## config.mk

```make
export PLATFORM = asap7
export DESIGN_NAME = array_access_ctrl
export DESIGN_NICKNAME = d
export VERILOG_FILES = /design/src/rtl/array_ctrl_pkg.sv /design/src/rtl/rr_arb2.sv /design/src/rtl/array_access_ctrl.sv
export SDC_FILE = /design/constraint.sdc
export NUM_CORES = 1
export LEC_CHECK = 0
export ABC_AREA = 1
export BUFFER_PORTS_ARGS = -buffer_cell BUFx2_ASAP7_75t_R
export CORE_ASPECT_RATIO = 1.25
export CORE_UTILIZATION = 30
export CORNER = BC
export CTS_CLUSTER_SIZE = 14
export DETAILED_ROUTE_END_ITERATION = 8
export MAX_ROUTING_LAYER = M5
export PLACE_DENSITY = 0.66
export RECOVER_POWER = 25
export SYNTH_ARGS = -nofsm -noshare
export SYNTH_HDL_FRONTEND = slang
export SYNTH_SLANG_ARGS = --single-unit
```

## constraint.sdc

```tcl
# times in ps, capacitances in fF
create_clock -name clock -period 180 [get_ports clock]
set_clock_uncertainty 20 [all_clocks]
set_input_delay 9 -clock clock [delete_from_list [all_inputs] [get_ports clock]]
set_output_delay 9 -clock clock [all_outputs]
set_load 1 [all_outputs]
```

## src/rtl/array_ctrl_pkg.sv

```systemverilog
// Shared constants and types for the array access controller and its arbiter.
// The optional post-reset array clear is enabled by defining ARRAY_INIT_CLEAR_EN.
package array_ctrl_pkg;

   localparam int DEPTH  = 128;
   localparam int WIDTH  = 51;
   localparam int ADDR_W = 7;

   typedef enum logic {
      S_INIT = 1'b0,
      S_RUN  = 1'b1
   } state_t;

   // Identifies which read requester owns an in-flight response.
   typedef logic req_id_t;
   localparam req_id_t REQ_R0 = 1'b0;
   localparam req_id_t REQ_R1 = 1'b1;

   function automatic logic [1:0] pickOne(input logic [1:0] req, input logic ptr);
      logic [1:0] gnt;
      gnt = 2'b00;
      if (req == 2'b11) begin
         gnt = ptr ? 2'b10 : 2'b01;
      end else begin
         gnt = req;
      end
      return gnt;
   endfunction

endpackage

```

## src/rtl/rr_arb2.sv

```systemverilog
// Two-way round-robin arbiter: combinational grant, pointer moves to the loser on contention.
// Part of array_access_ctrl (ARRAY_INIT_CLEAR_EN has no effect here).
module rr_arb2
   import array_ctrl_pkg::*;
(
   input  logic       clock,
   input  logic       reset,
   input  logic       enable,
   input  logic [1:0] req,
   output logic [1:0] grant
);

   logic rrPtr;

   assign grant = enable ? pickOne(req, rrPtr) : 2'b00;

   // Only real contention advances the pointer, so a lone requester never steals the next turn.
   always_ff @(posedge clock) begin
      if (reset) begin
         rrPtr <= 1'b0;
      end else if (enable && (req == 2'b11)) begin
         rrPtr <= ~rrPtr;
      end
   end

endmodule

```

## src/rtl/array_access_ctrl.sv

```systemverilog
// Read-port arbiter, response router and write pass-through for a 128x51 1R1W array macro.
// Define ARRAY_INIT_CLEAR_EN to zero the whole array after every reset before accepting traffic.
module array_access_ctrl
   import array_ctrl_pkg::*;
(
   input  logic              clock,
   input  logic              reset,
   input  logic              io_r0_req_valid,
   output logic              io_r0_req_ready,
   input  logic [ADDR_W-1:0] io_r0_req_addr,
   output logic              io_r0_resp_valid,
   output logic [WIDTH-1:0]  io_r0_resp_data,
   input  logic              io_r1_req_valid,
   output logic              io_r1_req_ready,
   input  logic [ADDR_W-1:0] io_r1_req_addr,
   output logic              io_r1_resp_valid,
   output logic [WIDTH-1:0]  io_r1_resp_data,
   input  logic              io_w_req_valid,
   output logic              io_w_req_ready,
   input  logic [ADDR_W-1:0] io_w_req_addr,
   input  logic [WIDTH-1:0]  io_w_req_data,
   output logic              io_init_done,
   output logic              sram_R0_en,
   output logic [ADDR_W-1:0] sram_R0_addr,
   input  logic [WIDTH-1:0]  sram_R0_data,
   output logic              sram_W0_en,
   output logic [ADDR_W-1:0] sram_W0_addr,
   output logic [WIDTH-1:0]  sram_W0_data,
   output logic              sram_W0_mask
);

   state_t            state;
   logic              run;
   logic [1:0]        grant;
   logic              clearWe;
   logic [ADDR_W-1:0] clearAddr;
   logic              rdPend;
   req_id_t           rdOwner;
   logic              bypHit;
   logic [WIDTH-1:0]  bypData;

`ifdef ARRAY_INIT_CLEAR_EN
   logic [ADDR_W-1:0] clearCnt;

   // Clear writes are registered, so the sweep finishes one cycle after the counter wraps.
   always_ff @(posedge clock) begin
      if (reset) begin
         state     <= S_INIT;
         clearCnt  <= '0;
         clearWe   <= 1'b0;
         clearAddr <= '0;
      end else begin
         case (state)
            S_INIT: begin
               if (clearWe && (clearAddr == ADDR_W'(DEPTH - 1))) begin
                  state   <= S_RUN;
                  clearWe <= 1'b0;
               end else begin
                  clearWe   <= 1'b1;
                  clearAddr <= clearCnt;
                  clearCnt  <= clearCnt + 1'b1;
               end
            end
            S_RUN: begin
               state   <= S_RUN;
               clearWe <= 1'b0;
            end
            default: state <= S_INIT;
         endcase
      end
   end
`else
   assign clearWe   = 1'b0;
   assign clearAddr = '0;

   always_ff @(posedge clock) begin
      state <= S_RUN;
   end
`endif

   // Gating with reset keeps every ready and enable low while reset is held.
   assign run          = (state == S_RUN) && !reset;
   assign io_init_done = run;

   rr_arb2 u_arb (
      .clock  (clock),
      .reset  (reset),
      .enable (run),
      .req    ({io_r1_req_valid, io_r0_req_valid}),
      .grant  (grant)
   );

   assign io_r0_req_ready = grant[0];
   assign io_r1_req_ready = grant[1];
   assign sram_R0_en      = |grant;
   assign sram_R0_addr    = grant[1] ? io_r1_req_addr : io_r0_req_addr;

   assign io_w_req_ready = run;
   assign sram_W0_en     = run ? io_w_req_valid : clearWe;
   assign sram_W0_addr   = run ? io_w_req_addr : clearAddr;
   assign sram_W0_data   = run ? io_w_req_data : '0;
   assign sram_W0_mask   = 1'b1;

   // A same-cycle write to the address being read is forwarded so the reader sees the new data.
   always_ff @(posedge clock) begin
      if (reset) begin
         rdPend  <= 1'b0;
         rdOwner <= REQ_R0;
         bypHit  <= 1'b0;
         bypData <= '0;
      end else begin
         rdPend  <= |grant;
         if (|grant) begin
            rdOwner <= grant[1] ? REQ_R1 : REQ_R0;
         end
         bypHit  <= (|grant) && io_w_req_valid && (io_w_req_addr == sram_R0_addr);
         bypData <= io_w_req_data;
      end
   end

   assign io_r0_resp_valid = rdPend && (rdOwner == REQ_R0) && !reset;
   assign io_r1_resp_valid = rdPend && (rdOwner == REQ_R1) && !reset;
   assign io_r0_resp_data  = bypHit ? bypData : sram_R0_data;
   assign io_r1_resp_data  = io_r0_resp_data;

endmodule
```

==> results of run 1 <==
==> logic make-up after synthesis <==
logic type      share of synthesized area (%)
flops                                    34.6
buf+inv                                  15.6
simple gates                             32.3
other cells                            0.0944
compound gates                           17.3
==> flip-flops by register name (all words and copies together) (netlist names) <==
name and cells:
bypHit 1, rdPend 1, bypData 51, u_arb.rrPtr 1, rdOwner 1
==> what timing repair did <==
item | 4_1_cts | 5_1_grt
gates resized for setup | 129 | 29
endpoints found under the hold margin | 55 | 55
pin swaps | 5 | 12
setup endpoints to repair | 111 | 112
hold buffers | 158 | 81
cloned | 8 | 1
setup buffers | 10 | 5
==> worst max-delay path, cell delays in order, from the launching register on <==
cell and delay (ps):
DFFHQNx2 51, NAND2x2 20, BUFx6f 17, AND3x4 21, BUFx6f 12, NOR2x2 5, BUFx3 14
==> power by group through the flow <==
stage / Clock, µW / Combinational, µW / Sequential, µW
after CTS: 310 / 422 / 490
after global placement: 0 / 320 / 501
after floorplan: 0 / 175 / 501
after detailed placement: 0 / 322 / 502
final: 302 / 485 / 492
after global routing: 319 / 502 / 493
==> metrics by stage <==
stage	area (µm²)	total power [µW]	utilization [%]	std cells	hold slack [ps]
final	94.9	1280	62.3	1017	-0.401
after detailed placement	68.1	824	44.6	746	3.73
after CTS	86.9	1220	57.0	930	-27.0
after floorplan	46.4	676	-	396	-7.07
after global placement	68.1	821	44.6	746	3.85
after global routing	94.9	1310	62.3	1017	1.15
==> worst paths after layout <==
| check | end | cells after the start |
|---|---|---|
| worst min register to register | rdOwner | 2 |
| worst min-delay path | bypHit | 7 |
| worst max-delay path | sram_R0_addr[0] | 6 |
| worst max register to register | bypHit | 11 |
==> cell usage after synthesis <==
| master | number |
|---|---|
| BUFx6f | 1 |
| OR3x1 | 1 |
| AND3x1 | 4 |
| NAND3x1 | 10 |
| DFFHQNx1 | 55 |
| BUFx12f | 2 |
| BUFx2 | 70 |
| NAND2x1 | 9 |
| BUFx3 | 2 |
| NAND3x2 | 2 |
| AND2x2 | 53 |
| NOR2x1 | 71 |
| TIEHIx1 | 1 |
| AOI21x1 | 13 |
| OA211x2 | 1 |
| NOR2x2 | 3 |
| NAND2x2 | 2 |
| INVx1 | 25 |
| AO21x1 | 53 |
| INVx4 | 1 |
| OAI21x1 | 15 |
| INVx2 | 2 |
==> cell type report <==
type,count,area (µm²),area share (%)
timing repair buffer,585,47.6,50.2
multi-input combinational,237,25.7,27.1
sequential,55,16.1,16.9
tap,102,2.97,3.13
inverter,28,1.31,1.38
clock buffer,7,0.977,1.03
clock inverter,1,0.117,0.123
timing repair inverter,1,0.0875,0.0922
tie,1,0.0437,0.0461
==> routing by layer <==
layer	up-vias	global-route usage [%]	routed length [µm]
M7	-	-	0
M6	0	-	0
M5	0	5.16	179
M4	179	3.57	179
M3	444	20.5	942
M2	2702	18.9	617
M1	2213	-	-
==> metrics.md, run 1 <==
| Metric | Value |
|---|---|
| Setup WS post-layout | `-36.4 ps` |
| PD cells | `13500 nW/µm²` |
| Setup violators final | `125` |
| Cells after Synth | `between 300 and 400` |
| Final hold vios | `1` |
| Synth Warn # | `1` |
| Switching power | `approximately 360 µW` |
| Yosys cell types | `22` |
| Mapped Nets | `around 520` |
| Post-synthesis register bit count | `55` |
| DP HPWL | `1250 µm` |
| WP data required | `151 ps` |
| Pint | `915 µW` |
| FF-to-FF setup slack | `-29 ps` |
| IO buf count | `302` |
| Mapped Area | `roughly 46 µm²` |
| Maximum vdd drop | `0.00867 V` |
| # IOs | `304` |
| Worst Setup Start Kind | `flip-flop` |
| Synthesis-to-finish area growth | `105%` |
| Largest net degree at the start of global routing | `36` |
| RSZ-0062 raised after global routing | `true` |
| Most frequent cells in the layout | `BUFx2, BUFx3, AO21x1, AND2x2, DFFHQNx1` |
| Max-Cap Viols | `0` |
| Detail Route Antenna Nets | `0` |
| Crit Path Category | `reg -> out` |
| Switching Share | `28.4%` |
| Diodes inserted | `0` |
| Die area | `approximately 210 µm²` |
| Overflow after GRT | `0` |
| Critical-path maximum fanout | `5` |
| Vias in the first global route | `5560` |
| Die width | `13.1 µm` |
| CTS tree | `built` |
| Via-to-Cell Ratio | `about 5.4` |
| GRT Total Usage | `12.8%` |
| Sequential-to-total area share from yosys stat | `about 35%` |
| Critical Path Start | `u_arb.rrPtr` |
| Share of cells above drive strength 1 | `76.6%` |
| Fill cells | `614` |
| First-pass GRT wire length | `2660 µm` |
| Relative slew slack | `slightly below 70%` |
| Worst setup EP type | `primary output` |
| Initial drt markers | `58` |
| Setup TNS | `-3315 ps` |
| Clk network pwr share | `roughly a quarter` |
| Vias | `5538` |
| Sink Count | `55` |
| Fin crit period | `around 220 ps` |
| DR WL/cell | `1.89 µm` |
| Post-Syn Area per Cell | `0.117 µm²` |
| RD Place Congestion | `between 0.5 and 0.6` |
| Die span in y | `15.9 µm` |
| Root buffer cell | `BUFx4` |
| # rows | `51` |
| Clock tree buffer depth | `2` |
| F_max | `4620 MHz` |
| Worst-Margin Slew | `105 ps` |
| Final #Nets | `1042` |
| Reg2reg start | `u_arb.rrPtr` |
| Clock transition at path regs | `24 ps` |
| Final period util | `120%` |
| Worst hold start | `io_r1_req_addr[6]` |
| DRC | `0` |
| Failing checks | `negative hold slack, negative setup slack` |
| HP Class | `in -> reg` |
| Num CTS Buffers | `5` |
| Pre-antenna DRT Iters | `4` |
| Synth top area share | `about 35%` |
| Status | `finished with violations` |
| Area of the core | `152 µm²` |
| WHS | `-0.401 ps` |
| Most area-consuming cells after synthesis | `DFFHQNx1, NOR2x1, BUFx2` |
| Most common cell after layout, fill and taps aside | `BUFx2` |
| H-tree Lvls | `2` |
| Static leakage | `0.0634 µW` |
| Flop pwr share | `38.5%` |
| Initial core utilization | `30.4%` |
| Area leader, netlist | `DFFHQNx1` |
| Worst-Skew Late Latency | `45 ps` |
| Post-Place Worst Slack | `-6.02 ps` |
| Pins Over Slew Limit | `0` |
| Logic pwr share | `37.9%` |
| Routed WL | `1920 µm` |
| Arrival @ worst endpoint | `187 ps` |
Power figures use the tool's default switching activity.
==> run 2, diff against run 1 <==
Settings changed: CORE_ASPECT_RATIO 1.25 to 1.75.
==> run 2 against run 1 <==
Net effect: the flow finishes with violations (negative setup slack); hold slack improved by 1.0 ps; clock power is 14% lower; final cell count up 1.2%; largest power group unchanged; setup slack improved by 6.9 ps; sequential power about the same; register-to-register slack improved by 13 ps; count of clock-buffer cells in the layout up 1; sequential share of layout area up 0.42 points; non-clock buffer count is 5 lower; highest routed layer unchanged; die area up 0.79%; combinational power shrank 1%.
==> metrics.md, run 2 (same netlist as run 1, synthesis figures left out) <==
| Metric | Value |
|---|---|
| WP data required | `151 ps` |
| DRC | `0` |
| Area of the multi-input gates | `around 25 µm²` |
| M4 usage | `4.51%` |
| Clock tree buffer depth | `2` |
| Num CTS Buffers | `5` |
| Via-to-Cell Ratio | `approximately 5.4` |
| IO buf count | `a little over 300` |
| Die span in y | `18.4 µm` |
| Die width | `11.4 µm` |
| GRT Total Usage | `12.8%` |
| Largest net degree at the start of global routing | `58` |
| Final hold vios | `0` |
| H-tree Lvls | `2` |
| Largest register FFs | `51` |
| Buffers & Inverters on Critical Path | `3` |
| Most used cell, CP | `BUFx6f` |
| Pins Over Slew Limit | `0` |
| Overflow after GRT | `0` |
| Pre-antenna DRT Iters | `3` |
| Final #Nets | `1036` |
| Crit Path Category | `reg -> out` |
| M3 Track Usage GR | `a little over a fifth` |
| Final period util | `116%` |
| Vias in the first global route | `5332` |
| Die area | `210 µm²` |
| Arrival @ worst endpoint | `roughly 180 ps` |
| M2 Use GR | `16.9%` |
| Critical path's slowest cell | `DFFHQNx2` |
| Register area | `16.1 µm²` |
| GRT Max-Usage Layer | `M3` |
| Sink Count | `55` |
| Critical path, cell by cell | `NAND2x2, BUFx6f, AND3x4, BUFx6f, NOR2x2, BUFx3` |
| Detail Route Antenna Nets | `0` |
| Fin crit period | `209 ps` |
| First-pass GRT wire length | `2640 µm` |
| Maximum vdd drop | `0.00520 V` |
| Static leakage | `0.0584 µW` |
| Post-Place Worst Slack | `-0.0309 ps` |
| Max-Cap Viols | `0` |
| Most common cell after layout, fill and taps aside | `BUFx2` |
| Worst Setup Start Kind | `flip-flop` |
| Initial drt markers | `70` |
| F_max | `approximately 4800 MHz` |
| Largest stage delay on the critical path | `49 ps` |
| DP HPWL | `1280 µm` |
| RD Place Congestion | `about 0.62` |
| Relative slew slack | `53.4%` |
| Status | `finished with violations` |
| Worst-Margin Slew | `149 ps` |
| PD cells | `13300 nW/µm²` |
| Cell family with most CP delay | `flip-flops` |
| Placed cells | `762` |
| Failing checks | `negative setup slack` |
| CTS tree | `built` |
| Clock transition at path regs | `22 ps` |
| Share of cells above drive strength 1 | `75.7%` |
| Setup TNS | `-3663 ps` |
| Synthesis-to-finish area growth | `99.9%` |
| Diodes inserted | `0` |
| Core Util, Final | `between 60% and 70%` |
| Routed WL | `just under 2000 µm` |
| Most frequent cells in the layout | `BUFx2, BUFx3, AO21x1, AND2x2, DFFHQNx1` |
| # rows | `60` |
| Fill cells | `662` |
| Area of the core | `151 µm²` |
| Setup WS post-layout | `-29.5 ps` |
| Final Power | `1230 µW` |
| HP Class | `in -> reg` |
| Critical-path maximum fanout | `4` |
| Setup violators final | `around 170` |
| DR WL/cell | `1.90 µm` |
| Root buffer cell | `BUFx4` |
| Vias | `5561` |
| Fin cells | `1029` |
| Biggest register | `bypData` |
| Worst-Skew Late Latency | `43 ps` |
| # IOs | `roughly 300` |
| Worst setup EP type | `primary output` |
| Initial core utilization | `approximately 30%` |
| RSZ-0062 raised after global routing | `true` |
==> run 2: cell count changes in the layout (fill, tap and decap cells not counted), moves of 3 or more <==
cell     delta
BUFx2      +15
NOR2x1      +7
NOR2x2      -7
BUFx3       -6
BUFx6f      -6
BUFx16f     -3
==> run 2: stage by stage <==
stage / hold slack (ps) / instance area (µm²)
after floorplan: -7.07 / 46.4
after global routing: 1.01 / 92.6
after global placement: 3.73 / 67.9
after detailed placement: 3.84 / 67.9
after CTS: -23.1 / 86.0
final: 0.627 / 92.6
==> run 2: layout make-up <==
cell class              count  share of cell area [%]
repair buffers            580                    49.3
multi-input cells         237                    27.2
flip-flops and latches     55                    17.3
well taps                 120                    3.78
inverters                  28                    1.42
clock buffers               8                   0.960
tie cells                   1                  0.0472
==> run 2: power by group <==
group          total (µW)  internal, µW  switching [µW]  leakage (µW)
Clock                 261           119             142      0.000696
Sequential            490           474            16.5       0.00886
Combinational         480           290             190        0.0488
==> run 2: final timing paths <==
kind	startpoint	to	slack, ps	cells after the start
hold reg to reg	rdOwner	rdOwner	36	2
setup reg to reg	u_arb.rrPtr	bypHit	-16	9
setup / recovery	u_arb.rrPtr	sram_R0_addr[0]	-29	6
hold / removal	io_r1_req_addr[5]	bypHit	0.6	7
==> run 2: routing by layer <==
| metal | routed length, µm | up-vias |
|---|---|---|
| M7 | 0 | - |
| M6 | 0 | 0 |
| M5 | 152 | 0 |
| M4 | 251 | 164 |
| M3 | 1000 | 492 |
| M2 | 553 | 2702 |
| M1 | - | 2203 |
==> run 2: what timing repair did <==
action	in CTS	in global routing
pin swaps	32	15
hold buffers	158	81
hold endpoints to repair	55	55
cloned	5	0
setup buffers	11	8
gates resized for setup	127	9
endpoints found under the setup margin	111	112
==> run 2: worst register-to-register path: stages (launching register included) <==
cell and delay [ps]:
DFFHQNx2 49, NAND2x2 17, BUFx6f 17, BUFx6f 15, BUFx6f 14, AND3x1 19, OAI21x1 10, AOI21x1 11
NAND2x1 11, NOR2x2 7
==> run 3, diff against run 2 <==
Settings changed: SKIP_CTS_REPAIR_TIMING set to 1.
==> run 3 against run 2 <==
Net effect: the run ends with negative hold slack, negative setup slack unresolved; sequential cell count did not move; combinational power fell by 8.3%; wire length is 10% lower; core utilization fell by 3.8 points; die area is the same; global-route usage down 2.5 points; count of clock-buffer cells in the layout stayed put; sequential power barely moved; critical path depth shrank 1; sequential share of layout area up 1.2 points; hold slack lost 22 ps.
==> metrics.md, run 3 (same netlist as run 1, synthesis figures left out) <==
| Metric | Value |
|---|---|
| Synthesis-to-finish area growth | `87.4%` |
| Switching power | `333 µW` |
| RR Endpoint | `bypHit` |
| Critical path's slowest cell | `DFFHQNx2` |
| Maximum vdd drop | `0.00518 V` |
| Vias | `5084` |
| Initial core utilization | `30.6%` |
| Failing checks | `negative hold slack, negative setup slack` |
| F_max | `4670 MHz` |
| Final hold vios | `53` |
| DRC | `0` |
| Pre-antenna DRT Iters | `4` |
| Largest stage delay on the critical path | `57 ps` |
| PD cells | `13700 nW/µm²` |
| Switching Share | `28.0%` |
| Fin cells | `957` |
| Die area | `210 µm²` |
| Placed cells | `762` |
| Arrival @ worst endpoint | `185 ps` |
| Setup WS post-layout | `-34.2 ps` |
| DP HPWL | `1280 µm` |
| Vias in the first global route | `4277` |
| Detail Route Antenna Nets | `0` |
| Reg2reg start | `u_arb.rrPtr` |
| FF-to-FF setup slack | `-14 ps` |
| Crit Path Category | `reg -> out` |
| Largest net degree at the start of global routing | `58` |
| Post-Place Worst Slack | `-0.0309 ps` |
| Diodes inserted | `0` |
| Fin crit period | `approximately 210 ps` |
| # rows | `60` |
| Worst hold start | `io_w_req_valid` |
| Cell count along the critical path | `5` |
| Post-placement cell area | `67.9 µm²` |
| DR WL/cell | `between 1.5 and 2 µm` |
| Critical path, cell by cell | `BUFx6f, BUFx12f, NOR2x2, AO21x1, BUFx3` |
| Buffers & Inverters on Critical Path | `3` |
| Num CTS Buffers | `5` |
| Relative slew slack | `47.8%` |
| Final design area excluding fillers | `between 80 and 90 µm²` |
| Worst-Skew Late Latency | `43 ps` |
| # IOs | `a little over 300` |
| GRT Total Usage | `10.3%` |
| Flop pwr share | `between 40% and 50%` |
| Clk network pwr share | `~22%` |
| Worst Reg-to-Reg Cells | `10` |
| CTS tree | `built` |
| Hold Crit Endpoint | `bypHit` |
| Clock transition at path regs | `slightly above 20 ps` |
| Hold Path Depth | `5` |
| Biggest register | `bypData` |
| Worst Setup Start Kind | `flip-flop` |
| Via-to-Cell Ratio | `5.31` |
| Status | `finished with violations` |
| Die span in y | `~18 µm` |
| Routed WL | `1760 µm` |
| RD Place Congestion | `between 0.6 and 0.7` |
| Overflow after GRT | `0` |
| Sink Count | `55` |
| IO buf count | `302` |
| Pins Over Slew Limit | `0` |
| Most common cell after layout, fill and taps aside | `BUFx2` |
| HP Class | `in -> reg` |
| Fill cells | `719` |
| Die width | `11.4 µm` |
| Pint | `856 µW` |
| Worst-Margin Slew | `167 ps` |
| Cell family with most CP delay | `flip-flops` |
| Area of the core | `roughly 150 µm²` |
| Max-Cap Viols | `0` |
| Final #Nets | `964` |
| Most frequent cells in the layout | `BUFx2, BUFx3, AO21x1, AND2x2, DFFHQNx1` |
| Final period util | `119%` |
| Share of cells above drive strength 1 | `73.1%` |
| H-tree Lvls | `2` |
| First-pass GRT wire length | `~2100 µm` |
| Setup violators final | `153` |
| Largest register FFs | `51` |
| Critical-path maximum fanout | `8` |
| Clock tree buffer depth | `2` |
| Root buffer cell | `BUFx4` |
| RSZ-0062 raised after global routing | `true` |
| Logic pwr share | `between 30% and 40%` |
| Worst setup EP type | `primary output` |
| Static leakage | `0.0546 µW` |
| WHS | `-21.5 ps` |
| Initial drt markers | `54` |
| WP data required | `151 ps` |
[run 3: changes by cell type in the layout (fill, tap and decap cells not counted), sizes merged]
cell / change
BUF: -72
[run 3: area by class of cell]
cell class | instances | area (µm²) | share of cell area (%)
clock buffer | 8 | 0.889 | 1.02
inverter | 28 | 1.30 | 1.49
multi-input combinational | 237 | 24.9 | 28.7
sequential | 55 | 16.1 | 18.5
tap | 120 | 3.50 | 4.03
tie | 1 | 0.0437 | 0.0504
timing repair buffer | 508 | 40.1 | 46.2
[run 3: worst max-delay path by stage]
stage | startpoint | endpoint | slack [ps]
final | bypHit | io_r1_resp_data[32] | -34
after global routing | bypHit | io_r1_resp_data[34] | -41
after CTS | u_arb.rrPtr | sram_R0_addr[0] | -43
after detailed placement | u_arb.rrPtr | bypHit | -0.03
after global placement | u_arb.rrPtr | bypHit | 3
after floorplan | u_arb.rrPtr | bypHit | -13
[run 3: worst reg2reg max path, delay by kind of cell, from the launching register on]
| family | cells | stage delay (ps) |
|---|---|---|
| AO/OA/AOI/OAI | 1 | 10 |
| buffers and inverters | 3 | 45 |
| flip-flops | 1 | 48 |
| AND/OR/NAND/NOR | 6 | 63 |
[run 3: per-stage QoR]
step	total power, µW	utilization [%]	setup TNS, ps
after detailed placement	825	44.9	-0.0309
after CTS	1080	45.5	-2843
after global placement	823	44.9	0
after global routing	1230	57.4	-4891
after floorplan	676	-	-12.8
final	1190	57.4	-3906
[run 3: power by group through the flow]
stage               registers [µW]  clock network [µW]  logic [µW]
floorplan                      501                   0         175
global placement               501                   0         322
detailed placement             501                   0         324
CTS                            485                 268         324
global route                   491                 279         457
finish                         490                 260         440
[run 3: per-layer routing]
metal	track usage, %	wire (µm)	part of all wire, %
M7	-	0	0
M6	-	0	0
M5	4.68	131	7.4
M4	4.28	212	12
M3	15.7	899	51
M2	14.2	517	29
